<file path="src/rtl/fifo_arb_pkg.sv">
// Shared constants, types and the round-robin pick helper for the shared-FIFO write arbiter.
package fifo_arb_pkg;

  localparam int unsigned N_REQ      = 4;
  localparam int unsigned DATA_WIDTH = 8;
  localparam int unsigned ID_WIDTH   = 2;
  localparam int unsigned ENTRY_W    = DATA_WIDTH + ID_WIDTH;

  // {found, idx} with found=0 means no requester is asking.
  localparam logic [ID_WIDTH:0] RR_NONE = '0;

  typedef enum logic {
    IDLE = 1'b0,
    LOCK = 1'b1
  } arb_state_e;

  // Scan last+1, last+2, ... modulo N_REQ and return the first active requester.
  function automatic logic [ID_WIDTH:0] rr_pick(input logic [N_REQ-1:0]    req,
                                                input logic [ID_WIDTH-1:0] last);
    logic [ID_WIDTH:0]   res;
    logic [ID_WIDTH-1:0] idx;
    res = RR_NONE;
    for (int unsigned k = 1; k <= N_REQ; k++) begin
      idx = ID_WIDTH'((32'(last) + k) % N_REQ);
      if (!res[ID_WIDTH] && req[idx]) begin
        res = {1'b1, idx};
      end
    end
    return res;
  endfunction

endpackage

</file>
<file path="src/rtl/sync_fifo_core.sv">
// Single-clock FIFO with registered read data and wrap-bit pointers.
module sync_fifo_core #(
  parameter int unsigned WIDTH      = fifo_arb_pkg::ENTRY_W,
  parameter int unsigned DEPTH      = 8,
  parameter int unsigned ADDR_WIDTH = 3
) (
  input  logic                  clk,
  input  logic                  rst,
  input  logic                  wr_en,
  input  logic [WIDTH-1:0]      wr_data,
  input  logic                  rd_en,
  output logic [WIDTH-1:0]      rd_data,
  output logic                  full,
  output logic                  empty,
  output logic [ADDR_WIDTH:0]   count
);

  logic [WIDTH-1:0]    mem [DEPTH];
  logic [ADDR_WIDTH:0] w_ptr_q, r_ptr_q;
  logic [WIDTH-1:0]    rd_data_q;
  logic                do_wr, do_rd;

  assign empty = (w_ptr_q == r_ptr_q);
  assign full  = (w_ptr_q[ADDR_WIDTH] != r_ptr_q[ADDR_WIDTH]) &&
                 (w_ptr_q[ADDR_WIDTH-1:0] == r_ptr_q[ADDR_WIDTH-1:0]);
  assign count = w_ptr_q - r_ptr_q;

  assign do_wr   = wr_en && !full;
  assign do_rd   = rd_en && !empty;
  assign rd_data = rd_data_q;

  // Storage is not reset; the pointers alone define what is valid.
  always_ff @(posedge clk) begin
    if (do_wr) begin
      mem[w_ptr_q[ADDR_WIDTH-1:0]] <= wr_data;
    end
  end

  always_ff @(posedge clk) begin
    if (rst) begin
      w_ptr_q   <= '0;
      r_ptr_q   <= '0;
      rd_data_q <= '0;
    end else begin
      if (do_wr) begin
        w_ptr_q <= w_ptr_q + 1'b1;
      end
      if (do_rd) begin
        rd_data_q <= mem[r_ptr_q[ADDR_WIDTH-1:0]];
        r_ptr_q   <= r_ptr_q + 1'b1;
      end
    end
  end

endmodule

</file>
<file path="src/rtl/fifo_rr_write_arbiter.sv">
// Round-robin, burst-locked arbitration of N_REQ writers into one shared FIFO.
module fifo_rr_write_arbiter
  import fifo_arb_pkg::*;
#(
  parameter int unsigned DEPTH      = 8,
  parameter int unsigned ADDR_WIDTH = 3,
  parameter int unsigned MAX_BURST  = 4
) (
  input  logic                        clk,
  input  logic                        rst,
  input  logic [N_REQ-1:0]            req,
  input  logic [N_REQ*DATA_WIDTH-1:0] wdata,
  output logic [N_REQ-1:0]            gnt,
  input  logic                        rd_en,
  output logic [DATA_WIDTH-1:0]       rd_data,
  output logic [ID_WIDTH-1:0]         rd_src,
  output logic                        rd_valid,
  output logic                        full,
  output logic                        empty,
  output logic [ADDR_WIDTH:0]         count
);

  localparam int unsigned BurstW = $clog2(MAX_BURST + 1);

  arb_state_e          state_q, state_d;
  logic [ID_WIDTH-1:0] owner_q, owner_d;
  logic [ID_WIDTH-1:0] last_q, last_d;
  logic [BurstW-1:0]   burst_q, burst_d;
  logic [BurstW-1:0]   burst_inc;
  logic                rd_valid_q;

  logic [ID_WIDTH:0]   pick;
  logic                pick_found;
  logic [ID_WIDTH-1:0] pick_idx;
  logic                lock_hit;
  logic [ID_WIDTH-1:0] gnt_idx;
  logic                wr_en;
  logic [ENTRY_W-1:0]  wr_data;
  logic [ENTRY_W-1:0]  fifo_rd_data;

  assign pick       = rr_pick(req, last_q);
  assign pick_found = pick[ID_WIDTH];
  assign pick_idx   = pick[ID_WIDTH-1:0];
  assign lock_hit   = (state_q == LOCK) && req[owner_q];
  assign gnt_idx    = lock_hit ? owner_q : pick_idx;
  assign burst_inc  = burst_q + 1'b1;

  // A granted requester is by construction asserting req, so a grant is an accept.
  assign wr_en   = !rst && !full && (lock_hit || pick_found);
  assign gnt     = wr_en ? (N_REQ'(1) << gnt_idx) : '0;
  assign wr_data = {gnt_idx, wdata[gnt_idx*DATA_WIDTH +: DATA_WIDTH]};

  always_comb begin
    state_d = state_q;
    owner_d = owner_q;
    last_d  = last_q;
    burst_d = burst_q;
    if (wr_en) begin
      if (lock_hit) begin
        burst_d = burst_inc;
        if (burst_inc == BurstW'(MAX_BURST)) begin
          state_d = IDLE;
        end
      end else begin
        owner_d = pick_idx;
        last_d  = pick_idx;
        burst_d = BurstW'(1);
        state_d = (MAX_BURST > 1) ? LOCK : IDLE;
      end
    end else if (!full && (state_q == LOCK) && !req[owner_q]) begin
      // Owner went quiet and nobody else asked: drop the lock anyway.
      state_d = IDLE;
      burst_d = '0;
    end
  end

  always_ff @(posedge clk) begin
    if (rst) begin
      state_q    <= IDLE;
      owner_q    <= '0;
      last_q     <= ID_WIDTH'(N_REQ - 1);
      burst_q    <= '0;
      rd_valid_q <= 1'b0;
    end else begin
      state_q    <= state_d;
      owner_q    <= owner_d;
      last_q     <= last_d;
      burst_q    <= burst_d;
      rd_valid_q <= rd_en && !empty;
    end
  end

  sync_fifo_core #(
    .WIDTH      (ENTRY_W),
    .DEPTH      (DEPTH),
    .ADDR_WIDTH (ADDR_WIDTH)
  ) u_fifo (
    .clk     (clk),
    .rst     (rst),
    .wr_en   (wr_en),
    .wr_data (wr_data),
    .rd_en   (rd_en),
    .rd_data (fifo_rd_data),
    .full    (full),
    .empty   (empty),
    .count   (count)
  );

  assign {rd_src, rd_data} = fifo_rd_data;
  assign rd_valid          = rd_valid_q;

endmodule

</file>
<file path="config.mk">
export PLATFORM = asap7
export DESIGN_NAME = fifo_rr_write_arbiter
export DESIGN_NICKNAME = d
export VERILOG_FILES = /design/src/rtl/fifo_arb_pkg.sv /design/src/rtl/sync_fifo_core.sv /design/src/rtl/fifo_rr_write_arbiter.sv
export SDC_FILE = /design/constraint.sdc
export NUM_CORES = 1
export LEC_CHECK = 0
export BUFFER_PORTS_ARGS = -buffer_cell BUFx2_ASAP7_75t_R
export CAP_MARGIN = 10
export CORE_MARGIN = 2
export CORE_UTILIZATION = 46
export CORNER = TC
export DETAILED_ROUTE_END_ITERATION = 6
export PLACE_DENSITY = 0.79
export REMOVE_ABC_BUFFERS = 1
export SLEW_MARGIN = 20
export SYNTH_ARGS = -nofsm -noshare
export SYNTH_HDL_FRONTEND = slang
export SYNTH_SLANG_ARGS = --single-unit
</file>
<file path="constraint.sdc">
# times in ps, capacitances in fF
create_clock -name clk -period 320 [get_ports clk]
set_clock_uncertainty 15 [all_clocks]
set_input_delay 64 -clock clk [delete_from_list [all_inputs] [get_ports clk]]
set_output_delay 64 -clock clk [all_outputs]
set_load 3 [all_outputs]
</file>
<file path="asap7_excerpts/config.mk">
# Excerpt of asap7/config.mk
# A value set with ?= is a default, which the design's own settings replace.
export DONT_USE_CELLS          = *x1p*_ASAP7* *xp*_ASAP7*
export DONT_USE_CELLS          += SDF* ICG*
export IO_PLACER_H             ?= M4
export IO_PLACER_V             ?= M5
export MIN_ROUTING_LAYER       ?= M2
export MIN_CLK_ROUTING_LAYER   ?= M4
export MAX_ROUTING_LAYER       ?= M7
</file>
<file path="asap7_excerpts/tech.lef">
# Excerpt of asap7/lef/asap7_tech_1x_201209.lef
LAYER M1
  TYPE ROUTING ;
  DIRECTION VERTICAL ;
  PITCH 0.036 ;
  WIDTH 0.018 ;
END M1
LAYER M2
  TYPE ROUTING ;
  DIRECTION HORIZONTAL ;
  WIDTH 0.018 ;
  PITCH 0.045 0.036 ;
END M2
LAYER M3
  TYPE ROUTING ;
  DIRECTION VERTICAL ;
  PITCH 0.036 ;
  WIDTH 0.018 ;
END M3
LAYER M4
  TYPE ROUTING ;
  DIRECTION HORIZONTAL ;
  PITCH 0.048 ;
  WIDTH 0.024 ;
END M4
LAYER M5
  TYPE ROUTING ;
  DIRECTION VERTICAL ;
  PITCH 0.048 ;
  WIDTH 0.024 ;
END M5
LAYER M6
  TYPE ROUTING ;
  DIRECTION HORIZONTAL ;
  PITCH 0.064 ;
  WIDTH 0.032 ;
END M6
LAYER M7
  TYPE ROUTING ;
  DIRECTION VERTICAL ;
  PITCH 0.064 ;
  WIDTH 0.032 ;
  TYPE ROUTING ;
  DIRECTION VERTICAL ;
END M7
# Excerpt of asap7/lef/asap7sc7p5t_28_R_1x_220121a.lef
SITE asap7sc7p5t
  CLASS CORE ;
  SIZE 0.054 BY 0.270 ;
END asap7sc7p5t
</file>
<file path="asap7_excerpts/setRC.tcl">
# Excerpt of asap7/setRC.tcl
# Resistance in kohm and capacitance in fF, per um of wire. Final timing uses extracted values instead.
set_layer_rc -layer M2 -resistance 4.62311E-02 -capacitance 1.84542E-01
set_layer_rc -layer M3 -resistance 3.63251E-02 -capacitance 1.53955E-01
set_layer_rc -layer M4 -resistance 2.03083E-02 -capacitance 1.89434E-01
set_layer_rc -layer M5 -resistance 1.93005E-02 -capacitance 1.71593E-01
set_layer_rc -layer M6 -resistance 1.18619E-02 -capacitance 1.76146E-01
set_layer_rc -layer M7 -resistance 1.25311E-02 -capacitance 1.47030E-01
set_wire_rc -signal -resistance 3.23151E-02 -capacitance 1.73323E-01
set_wire_rc -clock -resistance 5.13971E-02 -capacitance 1.44549E-01
</file>
<file path="asap7_excerpts/cells.lib">
/* An excerpt, not the whole library; the values are those that the flow read. Cells: for some kinds
   of gate, the type with the most total area after synthesis (run 1). Some cells of the worst setup
   path after layout (run 1) are included. Delay tables are given for some arcs of that path, cut to
   the rows and columns near its slews and loads. Of an arc's conditions, only those that set its
   delay on the path are kept. The other tables are samples, cut to their first index points. Units
   and nominal conditions, the same in each file, are given once. Other cells, attributes and tables
   are omitted. */
/* asap7/lib/NLDM/asap7sc7p5t_AO_RVT_TT_nldm_211120.lib.gz */
library (asap7sc7p5t_AO_RVT_TT_nldm_211120) {
  delay_model : table_lookup;
  capacitive_load_unit (1,ff);
  leakage_power_unit : "1pW";
  time_unit : "1ps";
  voltage_unit : "1V";
  nom_temperature : 25;
  nom_voltage : 0.7;
  operating_conditions (PVT_0P7V_25C) {
    process : 1;
    temperature : 25;
    voltage : 0.7;
  }
  lu_table_template (delay_template_7x7_x1) {
    variable_1 : input_net_transition;
    variable_2 : total_output_net_capacitance;
  }
  power_lut_template (power_template_7x7_x1) {
    variable_1 : input_transition_time;
    variable_2 : total_output_net_capacitance;
  }
  cell (AO21x1_ASAP7_75t_R) {
    area : 0.08748;
    pin (Y) {
      direction : output;
      function : "(A1 * A2) + (B)";
      timing () {
        related_pin : "B";
        timing_sense : positive_unate;
        timing_type : combinational;
        when : "(!A1 * A2)";
        cell_fall (delay_template_7x7_x1) {
          index_1 ("5, 10");
          index_2 ("0.72, 1.44, 2.88");
          values ( \
            "20.81, 23.8612, 29.1279", \
            "22.0584, 25.1099, 30.3734" \
          );
        }
      }
    }
    pin (A1) {
      direction : input;
      capacitance : 0.556025;
    }
    pin (A2) {
      direction : input;
      capacitance : 0.57002;
    }
    pin (B) {
      direction : input;
      capacitance : 0.570737;
    }
  }
  cell (AO22x2_ASAP7_75t_R) {
    area : 0.1458;
    pin (Y) {
      direction : output;
      function : "(A1 * A2) + (B1 * B2)";
      timing () {
        related_pin : "B2";
        timing_sense : positive_unate;
        timing_type : combinational;
        when : "(!A1 * A2 * B1)";
        cell_fall (delay_template_7x7_x1) {
          index_1 ("20, 40");
          index_2 ("1.44, 2.88");
          values ( \
            "29.7953, 33.2919", \
            "35.9513, 39.4657" \
          );
        }
      }
    }
    pin (A1) {
      direction : input;
      capacitance : 0.510194;
    }
    pin (A2) {
      direction : input;
      capacitance : 0.558678;
    }
    pin (B1) {
      direction : input;
      capacitance : 0.546109;
    }
    pin (B2) {
      direction : input;
      capacitance : 0.584891;
    }
  }
  cell (AOI21x1_ASAP7_75t_R) {
    area : 0.11664;
    leakage_power () {
      value : 126.959;
    }
    pin (Y) {
      direction : output;
      function : "(!A1 * !B) + (!A2 * !B)";
      internal_power () {
        related_pin : "B";
        when : "(!A1 * !A2)";
        rise_power (power_template_7x7_x1) {
          index_1 ("5, 10");
          index_2 ("0.36, 0.72");
          values ( \
            "0.253657, 0.257604", \
            "0.247912, 0.252821" \
          );
        }
      }
    }
    pin (A1) {
      direction : input;
      capacitance : 1.11252;
    }
    pin (A2) {
      direction : input;
      capacitance : 0.963289;
    }
    pin (B) {
      direction : input;
      capacitance : 1.13437;
    }
  }
}
/* asap7/lib/NLDM/asap7sc7p5t_INVBUF_RVT_TT_nldm_220122.lib.gz */
library (asap7sc7p5t_INVBUF_RVT_TT_nldm_211120) {
  lu_table_template (delay_template_7x7_x1) {
    variable_1 : input_net_transition;
    variable_2 : total_output_net_capacitance;
  }
  cell (BUFx3_ASAP7_75t_R) {
    area : 0.08748;
    pin (Y) {
      direction : output;
      function : "A";
      timing () {
        related_pin : "A";
        timing_sense : positive_unate;
        timing_type : combinational;
        cell_rise (delay_template_7x7_x1) {
          index_1 ("5, 10, 20");
          index_2 ("1.44, 2.88, 5.76, 11.52");
          values ( \
            "15.3359, 17.743, 21.9643, 29.8402", \
            "17.108, 19.5031, 23.7218, 31.6066", \
            "20.3993, 22.7706, 26.961, 34.7612" \
          );
        }
      }
    }
    pin (A) {
      direction : input;
      capacitance : 0.62959;
    }
  }
  cell (INVx2_ASAP7_75t_R) {
    area : 0.05832;
    pin (Y) {
      direction : output;
      function : "!A";
      timing () {
        related_pin : "A";
        timing_sense : negative_unate;
        timing_type : combinational;
        cell_rise (delay_template_7x7_x1) {
          index_1 ("20, 40, 80");
          index_2 ("1.44, 2.88, 5.76");
          values ( \
            "11.0707, 14.8192, 20.7805", \
            "14.8689, 20.0835, 27.8112", \
            "20.0249, 27.2426, 38.1003" \
          );
        }
      }
    }
    pin (A) {
      direction : input;
      capacitance : 1.19281;
    }
  }
}
/* asap7/lib/NLDM/asap7sc7p5t_SEQ_RVT_TT_nldm_220123.lib */
library (asap7sc7p5t_SEQ_RVT_TT_nldm_220123) {
  lu_table_template (delay_template_7x7) {
    variable_1 : input_net_transition;
    variable_2 : total_output_net_capacitance;
  }
  power_lut_template (passive_power_template_7x1) {
    variable_1 : input_transition_time;
  }
  cell (DFFHQNx1_ASAP7_75t_R) {
    area : 0.2916;
    leakage_power () {
      value : 229.737;
    }
    pin (QN) {
      direction : output;
      function : "IQN";
      timing () {
        related_pin : "CLK";
        timing_sense : non_unate;
        timing_type : rising_edge;
        cell_fall (delay_template_7x7) {
          index_1 ("20, 40");
          index_2 ("1.44, 2.88, 5.76, 11.52");
          values ( \
            "55.6394, 63.9543, 76.3841, 97.0178", \
            "61.2689, 69.5821, 82.014, 102.663" \
          );
        }
      }
    }
    pin (CLK) {
      direction : input;
      capacitance : 0.474736;
      internal_power () {
        when : "(!D * !QN)";
        fall_power (passive_power_template_7x1) {
          index_1 ("5, 10");
          values ( \
            "0.573837, 0.570405" \
          );
        }
      }
    }
    pin (D) {
      direction : input;
      capacitance : 0.558822;
    }
    ff (IQN,IQNN) {
      clocked_on : "CLK";
      next_state : "!D";
    }
  }
}
/* asap7/lib/NLDM/asap7sc7p5t_SIMPLE_RVT_TT_nldm_211120.lib.gz */
library (asap7sc7p5t_SIMPLE_RVT_TT_nldm_211120) {
  lu_table_template (delay_template_7x7_x1) {
    variable_1 : input_net_transition;
    variable_2 : total_output_net_capacitance;
  }
  cell (AND2x2_ASAP7_75t_R) {
    area : 0.08748;
    pin (Y) {
      direction : output;
      function : "(A * B)";
      timing () {
        related_pin : "B";
        timing_sense : positive_unate;
        timing_type : combinational;
        cell_fall (delay_template_7x7_x1) {
          index_1 ("10, 20, 40, 80");
          index_2 ("1.44, 2.88");
          values ( \
            "20.6979, 23.8095", \
            "24.3725, 27.4639", \
            "30.8326, 34.0313", \
            "39.9316, 43.3393" \
          );
        }
      }
    }
    pin (A) {
      direction : input;
      capacitance : 0.483326;
    }
    pin (B) {
      direction : input;
      capacitance : 0.526322;
    }
  }
  cell (AND3x1_ASAP7_75t_R) {
    area : 0.08748;
    pin (Y) {
      direction : output;
      function : "(A * B * C)";
      timing () {
        related_pin : "A";
        timing_sense : positive_unate;
        timing_type : combinational;
        cell_rise (delay_template_7x7_x1) {
          index_1 ("10, 20");
          index_2 ("0.72, 1.44");
          values ( \
            "23.199, 27.0287", \
            "26.0651, 29.7847" \
          );
        }
      }
    }
    pin (A) {
      direction : input;
      capacitance : 0.589755;
    }
    pin (B) {
      direction : input;
      capacitance : 0.553015;
    }
    pin (C) {
      direction : input;
      capacitance : 0.55229;
    }
  }
  cell (OR3x1_ASAP7_75t_R) {
    area : 0.08748;
    leakage_power () {
      value : 98.7865;
    }
    pin (Y) {
      direction : output;
      function : "(A) + (B) + (C)";
    }
    pin (A) {
      direction : input;
      capacitance : 0.591509;
    }
    pin (B) {
      direction : input;
      capacitance : 0.553062;
    }
    pin (C) {
      direction : input;
      capacitance : 0.553348;
    }
  }
}
</file>
Word-level counts from Yosys, hierarchy flattened. Memories as Yosys holds them, arrays and structs flattened. A register that Yosys moved wholly into a read port is not among the register bits. Cells that the tools add are included.

$mul: 0. Bitwise logic cells: 1. Equal/unequal tests: 5. Shift operators: 2. Divide/modulo/power cells: 0. Add/subtract/negate cells: 8. Reduce and logical (&&, ||, !) cells: 22. Multiplexer cells: 25. Order comparisons: 5.

Operators by type and width (count): $shiftx 32x6->8 (1); $mux 3 (7); $lt 2x3->1 const B (5); $logic_and 1x1->1 (11); $mux 1 (11); $bmux 1 s2 (5); $add 4x1->4 const B (2); $logic_not 1->1 (7); $add 2x1->2 const B (2); $add 2x2->2 const B (2); $eq 4x4->1 (1); $mux 4 (1); $reduce_and 2->1 (2); $shl 1x2->4 const A (1); $sub 4x4->4 (1); $add 3x1->3 const B (1); $eq 3x3->1 (1); $eq 3x3->1 const B (1); $ne 3x3->1 const B (1); $mux 2 (1); $reduce_bool 2->1 (1); $logic_or 1x1->1 (1); $ne 1x1->1 (1); $not 1->1 (1).

Memory bits (writable): 80. Output and inout bits: 21. Memory bits (read-only): 0. Latch bits: 0. Logic and storage cells: 76. Memories: 1. Flip-flop bits (word level): 17.

Memories: u_fifo.mem (words 8, width 10, read ports 1, clocked after Yosys merged registers in 1, write ports 1, RTL line sync_fifo_core.sv:18) `logic [WIDTH-1:0] mem [DEPTH];`.

Logic depth before layout (Yosys ltp). Gate-level depths: netlist (run 1).

Depth in word-level cells: 18. Depth in mapped cells: 11. Depth with buffers taken out: 7.

Hierarchy. A second synthesis (run 1) with hierarchy kept.

Cells, all modules: 716. Area, all modules: 86.139 sq um.

By module, submodules not included: sync_fifo_core (instances 1, area an instance 71.748 sq um, cells each 583); fifo_rr_write_arbiter (instances 1, area an instance 14.390 sq um, cells each 133).

Worst setup path before layout (run 1). OpenSTA, ideal clock, no wires.

Path type: register to output. Start point: register owner_q[0]. End point: output gnt[1]. Data required time: 241.0 ps. Arrival: 296.1 ps. Cell stages (with the launch flop): 12. Buffers on the path: 5. Path slack: -55.1 ps. Cell sequence: DFFHQNx1 > BUFx6f > INVx2 > BUFx6f > AO21x2 > AO22x2 > BUFx6f > BUFx4f > AND2x2 > AO21x1 > BUFx3 > AND3x1.

Longest elaborated chain between the ends: 6. Elaborated cells on any way between the ends: 8. Those cells by class: shift (1); mux (4); reduce/logical (3).

Ends and longest elaborated chain: from (decl) (RTL line fifo_rr_write_arbiter.sv:26) `logic [ID_WIDTH-1:0] owner_q, owner_d;`; from (signal assigned) (RTL line fifo_rr_write_arbiter.sv:86) `owner_q <= owner_d;`; $bmux 1 s2 (RTL line fifo_rr_write_arbiter.sv:44) `assign lock_hit = (state_q == LOCK) && req[owner_q];`; $mux 1 (not written as such) (RTL line fifo_rr_write_arbiter.sv:44); $logic_and 1x1->1 (RTL line fifo_rr_write_arbiter.sv:44); $mux 2 or $logic_or 1x1->1 (tied branches); $shl 1x2->4 or $logic_and 1x1->1 (tied branches) (RTL line fifo_rr_write_arbiter.sv:50, fifo_rr_write_arbiter.sv:49); $mux 4 * (RTL line fifo_rr_write_arbiter.sv:50) `assign gnt = wr_en ? (N_REQ'(1) << gnt_idx) : '0;`; to (decl) (RTL line fifo_rr_write_arbiter.sv:13) `output logic [N_REQ-1:0] gnt,`.

Every way passes the cells marked *; elsewhere a longest branch is shown, timed or not. The select of a mux whose other input is x is not followed.

Worst setup path after layout (run 1).
Start point: register owner_q[0]. End point: output gnt[0].

The elaborated chain is that of the path after synthesis.

The excerpt's cells in the synthesized netlist (run 1).
Instances and area: DFFHQNx1 (count 107, total area 31.201 sq um); AOI21x1 (count 69, total area 8.048 sq um); OR3x1 (count 91, total area 7.961 sq um); AO21x1 (count 21, total area 1.837 sq um); AND2x2 (count 19, total area 1.662 sq um); AND3x1 (count 13, total area 1.137 sq um); AO22x2 (count 3, total area 0.437 sq um); BUFx3 (count 5, total area 0.437 sq um); INVx2 (count 1, total area 0.058 sq um); other types (26) (count 395, total area 36.785 sq um); all cells (count 724, total area 89.565 sq um).

Cell delays on the worst setup path of the routed design (run 1). With extracted wires. A load is pins plus wire; the timer also models wire resistance, so a delay can differ from the table's value at that load.

Path type: register to output. Clock arrival at the launching flip-flop: 66.9 ps.

Arcs: DFFHQNx1 (arc CLK -> QN, edges rise -> fall, wire delay to the input 0.0 ps, slew at the input 28.8 ps, fanout 4, load 3.54 fF, cell delay 69.1 ps, arrival at the output 136.0 ps); AND2x2 (arc B -> Y, edges fall -> fall, wire delay to the input 0.4 ps, slew at the input 40.3 ps, fanout 1, load 0.70 fF, cell delay 29.2 ps, arrival at the output 165.6 ps); AO21x1 (arc B -> Y, edges fall -> fall, wire delay to the input 0.1 ps, slew at the input 8.4 ps, fanout 3, load 2.65 fF, cell delay 29.0 ps, arrival at the output 194.7 ps); AO22x2 (arc B2 -> Y, edges fall -> fall, wire delay to the input 0.2 ps, slew at the input 23.1 ps, fanout 2, load 1.23 fF, cell delay 30.2 ps, arrival at the output 225.1 ps); AND2x2 (arc B -> Y, edges fall -> fall, wire delay to the input 0.1 ps, slew at the input 10.9 ps, fanout 1, load 0.64 fF, cell delay 19.3 ps, arrival at the output 244.4 ps); AO21x2 (arc B -> Y, edges fall -> fall, wire delay to the input 0.0 ps, slew at the input 8.2 ps, fanout 4, load 3.73 fF, cell delay 31.1 ps, arrival at the output 275.5 ps); INVx2 (arc A -> Y, edges fall -> rise, wire delay to the input 0.6 ps, slew at the input 20.0 ps, fanout 2, load 1.34 fF, cell delay 10.8 ps, arrival at the output 286.9 ps); AND3x1 (arc A -> Y, edges rise -> rise, wire delay to the input 0.1 ps, slew at the input 11.4 ps, fanout 1, load 0.74 fF, cell delay 23.7 ps, arrival at the output 310.7 ps); BUFx3 (arc A -> Y, edges rise -> rise, wire delay to the input 0.1 ps, slew at the input 12.8 ps, fanout 1, load 3.30 fF, cell delay 20.8 ps, arrival at the output 331.6 ps).

Arrival: 332.0 ps. Data required time: 241.0 ps. Path slack: -91.0 ps.

==> flow_results.org, run 1 <==
** Die
- During I/O placement, the number of pins put on the boundary was 60.
- The floorplan has roughly 50 rows.
- The initial utilization of the core area, before any placement, comes to between 40% and 50%.
- Core area :: about 190 um2
- In this run the vertical extent of the chip is around 18 um.
- The die covers 322 um2.
- Die X-Extent :: approximately 18 um

** GRT
- Maximum number of pins on one net before global-route repair :: 64
- For this run the aggregate overflow at the end of global routing stands at 0.
- First-pass GRT wire length :: 3280 um
- The via count of the first global-routing pass is between 6000 and 7000.
- Global-route usage over all layers :: ~8%

** CTS
- Clock tree synthesis inserted a total of 9 buffers.
- Clock root cell :: BUFx4_ASAP7_75t_R
- The longest clock path from root to sink contains 2 buffers.
- Counting every sink on the clock net gives approximately 110.
- Clock latency on the worst-skew pair, taken at its later pin, is approximately 67 ps.
- TritonCTS built the clock tree.
- In this run the number of H-tree levels came out at 3.
- Clock transition at the registers of the reported paths :: about 29 ps

** Timing
- At the pin with the least slew margin, the transition time is 138 ps.
- Dividing the final minimum period by the clock period gives 128%.
- RSZ-0062 raised after global routing :: yes
- Final-layout worst hold slack :: about 15 ps
- The number of hold-slack violations in the final timing report is 0.
- The final max-slew violation count was 0.
- Maximum clock frequency :: around 2400 MHz
- Shortest period the worst path allows :: slightly above 400 ps
- Setup violations, final :: 97
- Final total negative setup slack :: -3952 ps
- Once routing completed, OpenROAD measured the worst setup slack at -91.0 ps.
- The worst pin sits at a relative slew slack of 56.8%.

** Logic synthesis
- Most repeated cell in the gate-level netlist after synthesis :: DFFHQNx1_ASAP7_75t_R
- Summed over all instances, the cell type with the most area after synthesis is DFFHQNx1_ASAP7_75t_R.
- Cell types with the highest counts after synthesis :: DFFHQNx1_ASAP7_75t_R, INVx1_ASAP7_75t_R, OR3x1_ASAP7_75t_R
- Number of standard cells after synthesis :: a little over 700
- Post-synthesis sequential area ratio :: 34.8%
- In the post-synthesis netlist, the biggest area contributors are DFFHQNx1_ASAP7_75t_R, AOI21x1_ASAP7_75t_R, OR3x1_ASAP7_75t_R.
- After synthesis, the netlist uses 35 different library cells.
- Proportion of netlist area held by the largest area contributor :: 34.8%
- The synthesized design contains between 100 and 150 register bits.
- Synthesized area per cell :: roughly 0.12 um2
- Fraction of registers with async set or reset after synthesis :: 0%
- Most common flop cell mapped by yosys :: DFFHQNx1_ASAP7_75t_R
- Ys Warns :: 1
- The cell area that synthesis handed to floorplanning was approximately 90 um2.

** Power and ir drop
- Across the VDD grid, the largest voltage drop is around 3700 uV.
- Power spread over the standard cell area amounts to ~12000 nW/um2.
- In this run the static leakage power is 109 nW.

** Hold path
- Hold Crit Class :: in -> reg
- Counting instances, the worst hold path has a depth of 3.

** Setup path
- Max stage delay cell, worst path :: DFFHQNx1_ASAP7_75t_R
- Crit Path Max Fanout :: 4
- In this design, the critical path's most frequently occurring cell is AND2x2_ASAP7_75t_R.
- Maximum single-stage delay on the critical path :: about 70 ps
- At the worst endpoint, the arrival time is 332 ps.
- Class of the most critical setup path :: reg -> out
- Sequence of cells on the critical path :: AND2x2, AO21x1, AO22x2, AND2x2, AO21x2, INVx2, AND3x1, BUFx3
- The number of cells on the worst reg-to-reg path is 10.
- Data on the critical path is required at its endpoint by ~240 ps.
- Endpoint class of the critical path :: primary output
- Launching element type of the critical path :: flop
- Setup slack on the worst reg-to-reg path comes out at -55 ps.

** Placement
- Number of buffer cells added on primary ports :: between 50 and 60
- The wire-length estimate of the detail-placed layout is about 1500 um.
- Routability-driven placement finished with a final weighted congestion of a little under 0.6.
- Post-Place Setup Slack :: -35.6 ps

** Layout
- After filler insertion, the fill cell instance count of the layout stands at between 900 and 1000.
- From synthesis to final layout, the design area changed by 20.2%.
- Final #Nets :: 890
- Of the cells placed in the final design, the portion with a size suffix greater than 1 is between 40% and 50%.
- Antenna diodes :: 0

** Detailed routing
- Number of nets with antenna violations after routing :: 0
- The final layout contains routed wiring with a total length of 2210 um.
- DRT Pass-1 Iters :: 4
- After detailed routing, the number of remaining DRC violations is 0.
- Dividing the detail-routed wire length by the instance count gives ~2.3 um.
- Via density per instance :: ~7.5
- In this run, the number of DRC markers left after iteration 0 of detailed routing was 170.
- Vias :: 7193

** Status
- The run finished, with violations left.
- The final reports fail on setup timing.

** Flow run
- Number of max-cap violations :: 0
## critical path, delay by kind of cell, from the launching register on
| kind | cells | cell delay, ps |
|---|---|---|
| simple gates | 3 | 72 |
| flops | 1 | 69 |
| compound gates | 3 | 90 |
| buf+inv | 2 | 32 |
## flip-flops by register name, indices dropped and copies added, names as in the netlist, 2 cells and up
register,count
burst_q,3
last_q,2
u_fifo.mem,80
owner_q,2
u_fifo.r_ptr_q,4
u_fifo.rd_data,10
u_fifo.w_ptr_q,4
## cells in the final DEF (no fill, tap or decap), drive strengths merged
cell | synthesis | final
FA | 2 | 2
NOR2 | 20 | 24
NAND2 | 51 | 51
AO22 | 59 | 59
AO32 | 10 | 10
OAI21 | 3 | 3
DFFHQN | 107 | 107
AND2 | 23 | 25
AND4 | 19 | 19
AND3 | 13 | 13
OA211 | 42 | 42
OA21 | 14 | 14
XNOR2 | 4 | 4
INV | 105 | 107
OR3 | 92 | 92
OAI22 | 1 | 1
AOI22 | 7 | 7
AOI221 | 1 | 1
OR2 | 4 | 4
AO221 | 1 | 1
AO21 | 22 | 22
XOR2 | 6 | 6
AOI21 | 69 | 69
BUF | 44 | 164
OR4 | 5 | 5
## per-layer routing
| layer | routed length (um) | up-vias | global-route usage, % |
|---|---|---|---|
| M6 | 0 | 0 | 0 |
| M5 | 55 | 0 | 1.84 |
| M7 | 0 | - | 0 |
| M3 | 1100 | 503 | 16.5 |
| M2 | 788 | 3844 | 18.0 |
| M1 | - | 2791 | - |
| M4 | 262 | 55 | 1.88 |
## cell type report
type / count / area [um2] / share of cell area, %
multi-input combinational: 474 / 52.4 / 48.7
sequential: 107 / 31.2 / 29.0
timing repair buffer: 152 / 14.9 / 13.8
inverter: 105 / 4.69 / 4.36
tap: 102 / 2.97 / 2.76
clock buffer: 12 / 1.27 / 1.18
clock inverter: 2 / 0.146 / 0.135
## power by group
part	switching [mW]	internal (mW)
combinational	0.225	0.236
clock	0.125	0.0729
sequential	0.0687	0.549
total	0.419	0.859
## kinds of logic after synthesis
kind of cell    Yosys count  synth area share (%)
simple gates            227                  23.2
flops                   107                  34.8
fa+ha+maj                 2                 0.456
compound gates          229                  30.3
buf+inv                 149                  9.46
xor+xnor                 10                  1.79
## path summary, 6_finish.rpt
kind                            to         startpoint
hold reg to reg   u_fifo.mem[1][3]   u_fifo.mem[1][3]
setup reg to reg  u_fifo.mem[1][1]  u_fifo.r_ptr_q[3]
hold / removal             state_q                rst
setup / recovery            gnt[0]         owner_q[0]
## repair_timing
item | CTS | global route
gates cloned | 8 | 3
setup endpoints to repair | 77 | 107
hold buffers | 0 | 0
resized for setup | 107 | 21
setup buffers | 15 | 13
pin swaps | 68 | 14
## through the flow
step           std cells  instance area [um2]  utilization [%]  total power [mW]
2_1_floorplan        680                 85.7                -             0.954
3_3_place_gp         908                 99.4             52.0              1.05
3_5_place_dp         908                 99.4             52.0              1.05
4_1_cts              945                  106             55.6              1.27
5_1_grt              954                  108             56.3              1.31
6_report             954                  108             56.3              1.28
Note: power is estimated with default switching activity, not from simulation.
==> inputs of run 2 (changes only) <==
SETUP_SLACK_MARGIN = 15.0   (was unset)
==> run 2 against run 1 <==
Net effect: the flow still finishes with violations (setup timing); clock power about the same; sequential power about the same; combinational power up 3%; non-clock buffer count up 12; clock-buffer cell count unchanged; cell count up 1.4%; critical path type unchanged; critical endpoint unchanged; largest cell class unchanged; highest routed layer is now M6.
==> flow_results.org, run 2 (synthesis gave the netlist of run 1 again) <==
** Layout
- Non-Filler Instances :: 967 (+1.4%)
- The final antenna diode count came to 0 (unchanged).
- Relative to the synthesized area, the layout overhead comes to 23.3%.
- The library cell used most frequently in the layout, excluding fill and tap cells, is DFFHQNx1_ASAP7_75t_R.
- The library cells used most frequently in the layout, excluding fill and tap cells, are DFFHQNx1_ASAP7_75t_R, INVx1_ASAP7_75t_R, OR3x1_ASAP7_75t_R.
- Fin util :: 57.8% (+1.5 points)
- The number of flip-flops in the largest register was 80 (unchanged).
- Final #Nets :: 903 (+1.5%)
- Fraction of final layout cells sized beyond drive strength 1 :: 44.5% (+3.5 points)

** Setup path
- STA classifies the critical path endpoint as a primary output.
- Reg2Reg Launch Point :: u_fifo.r_ptr_q[0]
- The worst-case reg-to-reg path depth came to 10 (unchanged).
- The data required time of the worst path came to 241 ps (about the same).
- The critical path arrival came to 330 ps (-2 ps).
- Setup slack on the worst flop-to-flop path :: -57 ps (-2 ps)
- STA classifies the critical path startpoint as a flop.
- Tracing the worst setup path back leads to its startpoint at owner_q[0].
- The setup path with the least slack is of type reg -> out.
- The most critical setup path has its endpoint at gnt[0].
- The endpoint identified for the worst register-to-register timing path is u_fifo.mem[3][3].
- Crit Path Max Fanout :: 4 (unchanged)

** Timing
- Shortest period the worst path allows :: 409 ps (-2.41 ps)
- The maximum clock frequency is 2450 MHz (+0.59%).
- Setup violations, final :: 93 (-4.1%)
- The least setup slack across all paths after layout was -88.6 ps (+2.41 ps).
- Crit share post-route :: 128% (-0.75 points)
- Slew at the pin with the worst max-slew slack :: 111 ps (-27.4 ps)
- The number of hold-slack violations in the final timing report came to 0 (unchanged).
- The relative slew slack was 65.4% (+8.6 points).
- Setup repair after global routing could not meet its margin everywhere.
- The final max-slew violation count came to 0 (unchanged).

** CTS
- The total number of H-tree levels was 3 (unchanged).
- Clock root cell :: BUFx4_ASAP7_75t_R
- TritonCTS clock tree :: done
- Post-cts hold buffer count :: 0 (unchanged)
- The clock input transition at the sequential cells of the worst setup and hold paths is 29 ps (about the same).
- Number of clock sinks :: 107 (unchanged)
- The clock tree buffer depth is 2 (unchanged).
- The worst-skew pair later-pin latency is 67 ps (about the same).
- The number of buffers added by the clock tree synthesis step came to 9 (unchanged).

** Detailed routing
- The sum of M3 wire segment lengths after detailed routing came to 1130 um (+2.4%).
- The number of detailed-routing iterations run before antenna repair was 4 (unchanged).
- The final routed DRC violation total is 0 (unchanged).
- Vias :: 7195 (+0.028%)
- Number of nets with antenna violations after routing :: 0 (unchanged)
- The first-iteration detailed-routing DRC count came to 154 (-9.4%).
- Average detailed-routed wire length per instance :: 2.31 um (about the same)
- Routed wire length on M4 :: 270 um (+3.1%)
- M2 wire length :: 783 um (-0.63%)
- The post-detailed-route via-to-cell ratio is 7.44 (-1.3%).
- Final Routed Wirelength :: 2240 um (+1.3%)

** Power and ir drop
- The portion of total power attributed to combinational logic is 36.9% (+0.8 points).
- Standby leakage power :: 116 nW (+6.9%)
- Sequential power share :: 47.8% (-0.6 points)
- The switching power summed over all nets is 0.425 mW (+1.4%).
- The switching fraction of total power came to 32.8% (about the same).
- Clock power share :: 15.3% (-0.2 points)
- The internal portion of total power was 0.870 mW (+1.3%).
- The total power divided by cell area is 11700 nW/um2 (-1.2%).
- The peak supply drop came to 3410 uV (-8.5%).

** Placement
- The count of buffers inserted at the top-level ports was 59 (unchanged).
- Post-Place Setup Slack :: -35.6 ps (unchanged)
- Routability congestion estimate :: 0.590 (unchanged)
- The total instance count after detailed placement came to 908 (unchanged).
- The half-perimeter wire length of the detailed placement result is 1470 um (unchanged).

** Status
- The run finished, with violations left.
- The final reports fail on setup timing.

** Die
- Area of the die :: 322 um2 (unchanged)
- The number of ports placed on the die boundary is 60 (unchanged).
- Starting Density :: 46.9% (unchanged)
- The die boundary height came to 18.0 um (unchanged).
- Core area :: 191 um2 (unchanged)
- The horizontal die dimension was 18.0 um (unchanged).
- Cell Rows :: 51 (unchanged)

** GRT
- The global-route wire length before repair was 3340 um (+1.9%).
- The global-route total usage across every layer is 8.09% (+0.16 points).
- The via count of the first global-routing pass is 6241 (+2.0%).
- Remaining global-route overflow :: 0 (unchanged)
- Maximum number of pins on one net before global-route repair :: 64 (unchanged)

** Hold path
- The min-delay analysis places its worst path in the category in -> reg.

** Flow run
- The max-cap check violation count was 0 (unchanged).
## run 2: cell count changes in the layout (fill, tap and decap cells not counted), sizes merged
cell,change
AND2,+1
BUF,+12
## run 2: through the flow
step / total power [mW] / cell area, um2 / hold WS [ps] / setup TNS, ps
floorplan: 0.954 / 85.7 / 36.5 / -22967
global placement: 1.05 / 99.4 / 37.7 / -1876
detailed placement: 1.05 / 99.4 / 38.2 / -2064
CTS: 1.27 / 108 / 13.3 / -3673
global route: 1.33 / 110 / 10.6 / -4951
finish: 1.30 / 110 / 14.5 / -4355
## run 2: worst min-delay path by stage
stage,from,end,slack [ps],cells past startpoint
6_report,rst,state_q,14,3
5_1_grt,rst,state_q,11,3
4_1_cts,rst,state_q,13,3
3_5_place_dp,u_fifo.mem[3][5],u_fifo.mem[3][5],38,1
3_3_place_gp,u_fifo.mem[7][4],u_fifo.mem[7][4],38,1
2_1_floorplan,u_fifo.mem[1][0],u_fifo.mem[1][0],36,1
## run 2: per-layer routing
| layer | global-route usage (%) | share of wire [%] |
|---|---|---|
| M4 | 2.17 | 12 |
| M3 | 17.0 | 50 |
| M5 | 1.91 | 2.4 |
| M7 | 0 | 0 |
| M6 | 0 | 0.089 |
| M2 | 17.9 | 35 |
## run 2: final cells by class
class                   count  area [um2]
flip-flops and latches    107        31.2
inverters                 105        4.72
fillers                   895        80.6
repair buffers            164        17.0
multi-input cells         475        53.1
well taps                 102        2.97
clock buffers              12        1.27
clock inverters             2       0.146
## run 2: worst max-delay path: stages, from the launching register on
cell	delay (ps)
DFFHQNx1_ASAP7_75t_R	69
AND2x2_ASAP7_75t_R	30
AO21x2_ASAP7_75t_R	29
AO22x2_ASAP7_75t_R	28
AND2x2_ASAP7_75t_R	19
AO21x2_ASAP7_75t_R	31
INVx2_ASAP7_75t_R	11
AND3x1_ASAP7_75t_R	24
BUFx3_ASAP7_75t_R	21
## run 2: repair_timing
item                       4_1_cts  5_1_grt
setup endpoints to repair       86      105
pin swaps                       73       53
gates resized for setup        120       42
setup buffers                   18       19
cloned                          12        1
## run 2: power by group through the flow
stage          registers, mW  logic [mW]  clock network, mW
2_1_floorplan          0.646       0.309                  0
3_3_place_gp           0.635       0.412                  0
3_5_place_dp           0.636       0.416                  0
4_1_cts                0.618       0.459              0.196
5_1_grt                0.624       0.499              0.210
6_report               0.619       0.478              0.198
==> inputs of run 3 (changes only) <==
ABC_CLOCK_PERIOD_IN_PS = 320   (was unset)
CAP_MARGIN = 20   (was 10)
PLACE_DENSITY = 0.7   (was 0.79)
==> run 3 against run 2 <==
Net effect: largest cell class unchanged; non-clock buffer count shrank 13; the flow still finishes with violations (setup timing); die area is the same; sequential power barely moved.
==> flow_results.org, run 3 (synthesis gave the netlist of run 1 again) <==
** Layout
- The final antenna diode count was 0 (unchanged).
- The proportion of layout cells with a drive suffix above 1 is 43.9% (-0.65 points).
- The library cells used most frequently in the layout, excluding fill and tap cells, are DFFHQNx1_ASAP7_75t_R, INVx1_ASAP7_75t_R, OR3x1_ASAP7_75t_R.
- Non-Filler Instances :: 957 (-1.0%)
- Commonest non-fill, non-tap cell in the layout :: DFFHQNx1_ASAP7_75t_R
- Final #Nets :: 891 (-1.3%)
- Compared with the post-synthesis result, the final layout area differs by 23.8%.
- Max reg flops :: 80 (unchanged)

** Hold path
- The worst hold path terminates at state_q.
- Number of cells on the worst hold path :: 3 (unchanged)
- Hold Crit Class :: in -> reg
- The worst hold path begins at rst.

** Setup path
- Arrival @ worst endpoint :: 327 ps (-3 ps)
- Sequence of cells on the critical path :: AND2x2, AO21x2, AO22x2, AND2x2, AO21x2, INVx2, AND3x1, BUFx3
- Setup slack on the worst flop-to-flop path :: -45 ps (+12 ps)
- The highest fanout seen on the critical path was 4 (unchanged).
- Worst R2R End :: u_fifo.mem[2][2]
- Endpoint class of the critical path :: primary output
- Broken down by cell family, the worst path's largest delay share belongs to compound AO/OA/AOI/OAI gates.
- The worst setup path is of the reg -> out kind.
- CP Data Required Time :: 241 ps (about the same)
- Reg2Reg Launch Point :: owner_q[0]
- STA classifies the critical path startpoint as a flop.
- The largest stage delay on the critical path was 68 ps (about the same).
- Worst reg2reg path depth :: 11 (+1)
- CP bufs+invs :: 2 (unchanged)
- On the critical path, the stage with the largest delay is an instance of DFFHQNx1_ASAP7_75t_R.

** Timing
- Setup repair after global routing could not meet its margin everywhere.
- The setup violation total in the final timing report was 93 (unchanged).
- The maximum clock frequency was 2460 MHz (+0.70%).
- Final-layout worst hold slack :: 13.4 ps (-1.06 ps)
- Max-slew headroom :: 61.2% (-4.2 points)
- The final max-slew violation count was 0 (unchanged).
- Shortest period the worst path allows :: 406 ps (-2.83 ps)
- The final critical-path share of the clock period is 127% (-0.88 points).
- Hold Violations, Final :: 0 (unchanged)
- Slew at the pin with the worst max-slew slack :: 124 ps (+13.4 ps)
- Final setup slack of the worst path :: -85.8 ps (+2.83 ps)

** GRT
- The global-route total usage across every layer is 7.68% (-0.41 points).
- Remaining global-route overflow :: 0 (unchanged)
- Vias in the first global route :: 6413 (+2.8%)
- The M2 track demand over resource came to 16.9% (-1.0 points).
- M3 Use GR :: 16.4% (-0.63 points)
- The M4 capacity usage during global routing was 2.00% (-0.17 points).
- First-pass GRT wire length :: 3250 um (-2.8%)
- Layer with the highest usage :: M2
- The largest net degree at the start of global routing was 64 (unchanged).

** Status
- Failing checks :: setup timing
- The flow ran to the end, but the final reports show violations.

** Detailed routing
- The number of detailed-routing iterations run before antenna repair was 4 (unchanged).
- Number of nets with antenna violations after routing :: 0 (unchanged)
- Average detailed-routed wire length per instance :: 2.22 um (-3.8%)
- The post-detailed-route via-to-cell ratio was 7.43 (-0.20%).
- The vias after detailed routing came to 7106 (-1.2%).
- DRC violation count after routing :: 0 (unchanged)
- Number of DRC violations after detailed-routing iteration 0 :: 156 (+1.3%)
- Final Routed Wirelength :: 2130 um (-4.8%)

** CTS
- The post-cts hold buffer count was 0 (unchanged).
- TritonCTS Buffers :: 9 (unchanged)
- Number of buffers on the longest clock path :: 2 (unchanged)
- The root buffer cell chosen for the clock tree is BUFx4_ASAP7_75t_R.
- The total number of H-tree levels came to 3 (unchanged).
- TritonCTS clock tree :: done
- The clock input transition at the sequential cells of the worst setup and hold paths came to 33 ps (+5 ps).
- The worst-skew pair later-pin latency is 69 ps (+2 ps).
- Number of clock sinks :: 107 (unchanged)

** Die
- The horizontal die dimension came to 18.0 um (unchanged).
- Cell Rows :: 51 (unchanged)
- The die boundary height was 18.0 um (unchanged).
- I/O pin count :: 60 (unchanged)
- Core area :: 191 um2 (unchanged)
- Area of the die :: 322 um2 (unchanged)
- The starting utilization of the core area is 46.9% (unchanged).

** Placement
- The routability congestion estimate is 0.549 (-6.8%).
- The total instance count after detailed placement came to 905 (-0.33%).
- The half-perimeter wire length of the detailed placement result is 1480 um (+0.45%).
- Number of buffer cells added on primary ports :: 59 (unchanged)
- The worst setup slack before clock tree synthesis is -37.4 ps (-1.81 ps).

** Power and ir drop
- The peak supply drop is 4030 uV (+18%).
- The total power divided by cell area is 12900 nW/um2 (+10%).
- Standby leakage power :: 115 nW (-1.1%)

** Flow run
- The max-cap check violation count came to 0 (unchanged).
run 3: cell types whose count changed in the layout (fill, tap and decap cells not counted), moves of 2 or more:
| cell | previous run | this run |
|---|---|---|
| BUFx2_ASAP7_75t_R | 53 | 49 |
| BUFx4_ASAP7_75t_R | 12 | 9 |
| BUFx6f_ASAP7_75t_R | 37 | 31 |
| BUFx24_ASAP7_75t_R | 0 | 4 |
| BUFx3_ASAP7_75t_R | 66 | 63 |
| NAND2x2_ASAP7_75t_R | 8 | 6 |
| AND2x2_ASAP7_75t_R | 12 | 10 |
| NAND2x1_ASAP7_75t_R | 43 | 45 |
| AND2x4_ASAP7_75t_R | 14 | 17 |
run 3: per-layer routing:
metal / share of wire, % / routed length (um)
M3: 51 / 1090
M2: 37 / 787
M6: 0 / 0
M5: 1.5 / 32
M4: 10 / 220
M7: 0 / 0
run 3: worst max path at each step:
| stage | start | endpoint | slack, ps | cells after the start |
|---|---|---|---|---|
| 2_1_floorplan | u_fifo.r_ptr_q[0] | u_fifo.mem[7][1] | -260 | 7 |
| 3_5_place_dp | req[0] | gnt[2] | -37 | 9 |
| 6_report | owner_q[0] | gnt[0] | -86 | 8 |
| 4_1_cts | owner_q[0] | gnt[2] | -87 | 8 |
| 3_3_place_gp | req[0] | gnt[2] | -36 | 9 |
| 5_1_grt | owner_q[0] | gnt[2] | -96 | 8 |
run 3: cell type report:
class / count / area, um2
well taps: 102 / 2.97
clock buffers: 13 / 2.67
inverters: 105 / 4.71
multi-input cells: 476 / 53.4
flip-flops and latches: 107 / 31.2
repair buffers: 151 / 15.6
fillers: 936 / 80.3
clock inverters: 3 / 0.292
run 3: stage by stage:
step	TNS (ps)	utilization, %	total power [mW]	instance area [um2]
detailed placement	-1491	51.9	1.06	99.1
finish	-3583	58.0	1.43	111
CTS	-2987	57.0	1.42	109
global route	-4321	58.0	1.47	111
global placement	-1330	51.9	1.05	99.1
floorplan	-22967	-	0.954	85.7
run 3: worst min-delay path, stage by stage:
cell	delay, ps
BUFx2_ASAP7_75t_R	14
BUFx3_ASAP7_75t_R	26
AOI21x1_ASAP7_75t_R	11
run 3: power breakdown:
group | leakage, nW | internal (mW) | switching (mW)
logic | 87.1 | 0.256 | 0.238
clock network | 4.30 | 0.180 | 0.143
registers | 23.7 | 0.549 | 0.0676
run 3: timing repair:
action / 4_1_cts / 5_1_grt
setup buffers: 18 / 13
endpoints found under the hold margin: 0 / 0
pin swaps: 114 / 36
gates resized for setup: 140 / 22
endpoints found under the setup margin: 83 / 109
gates cloned: 10 / 3
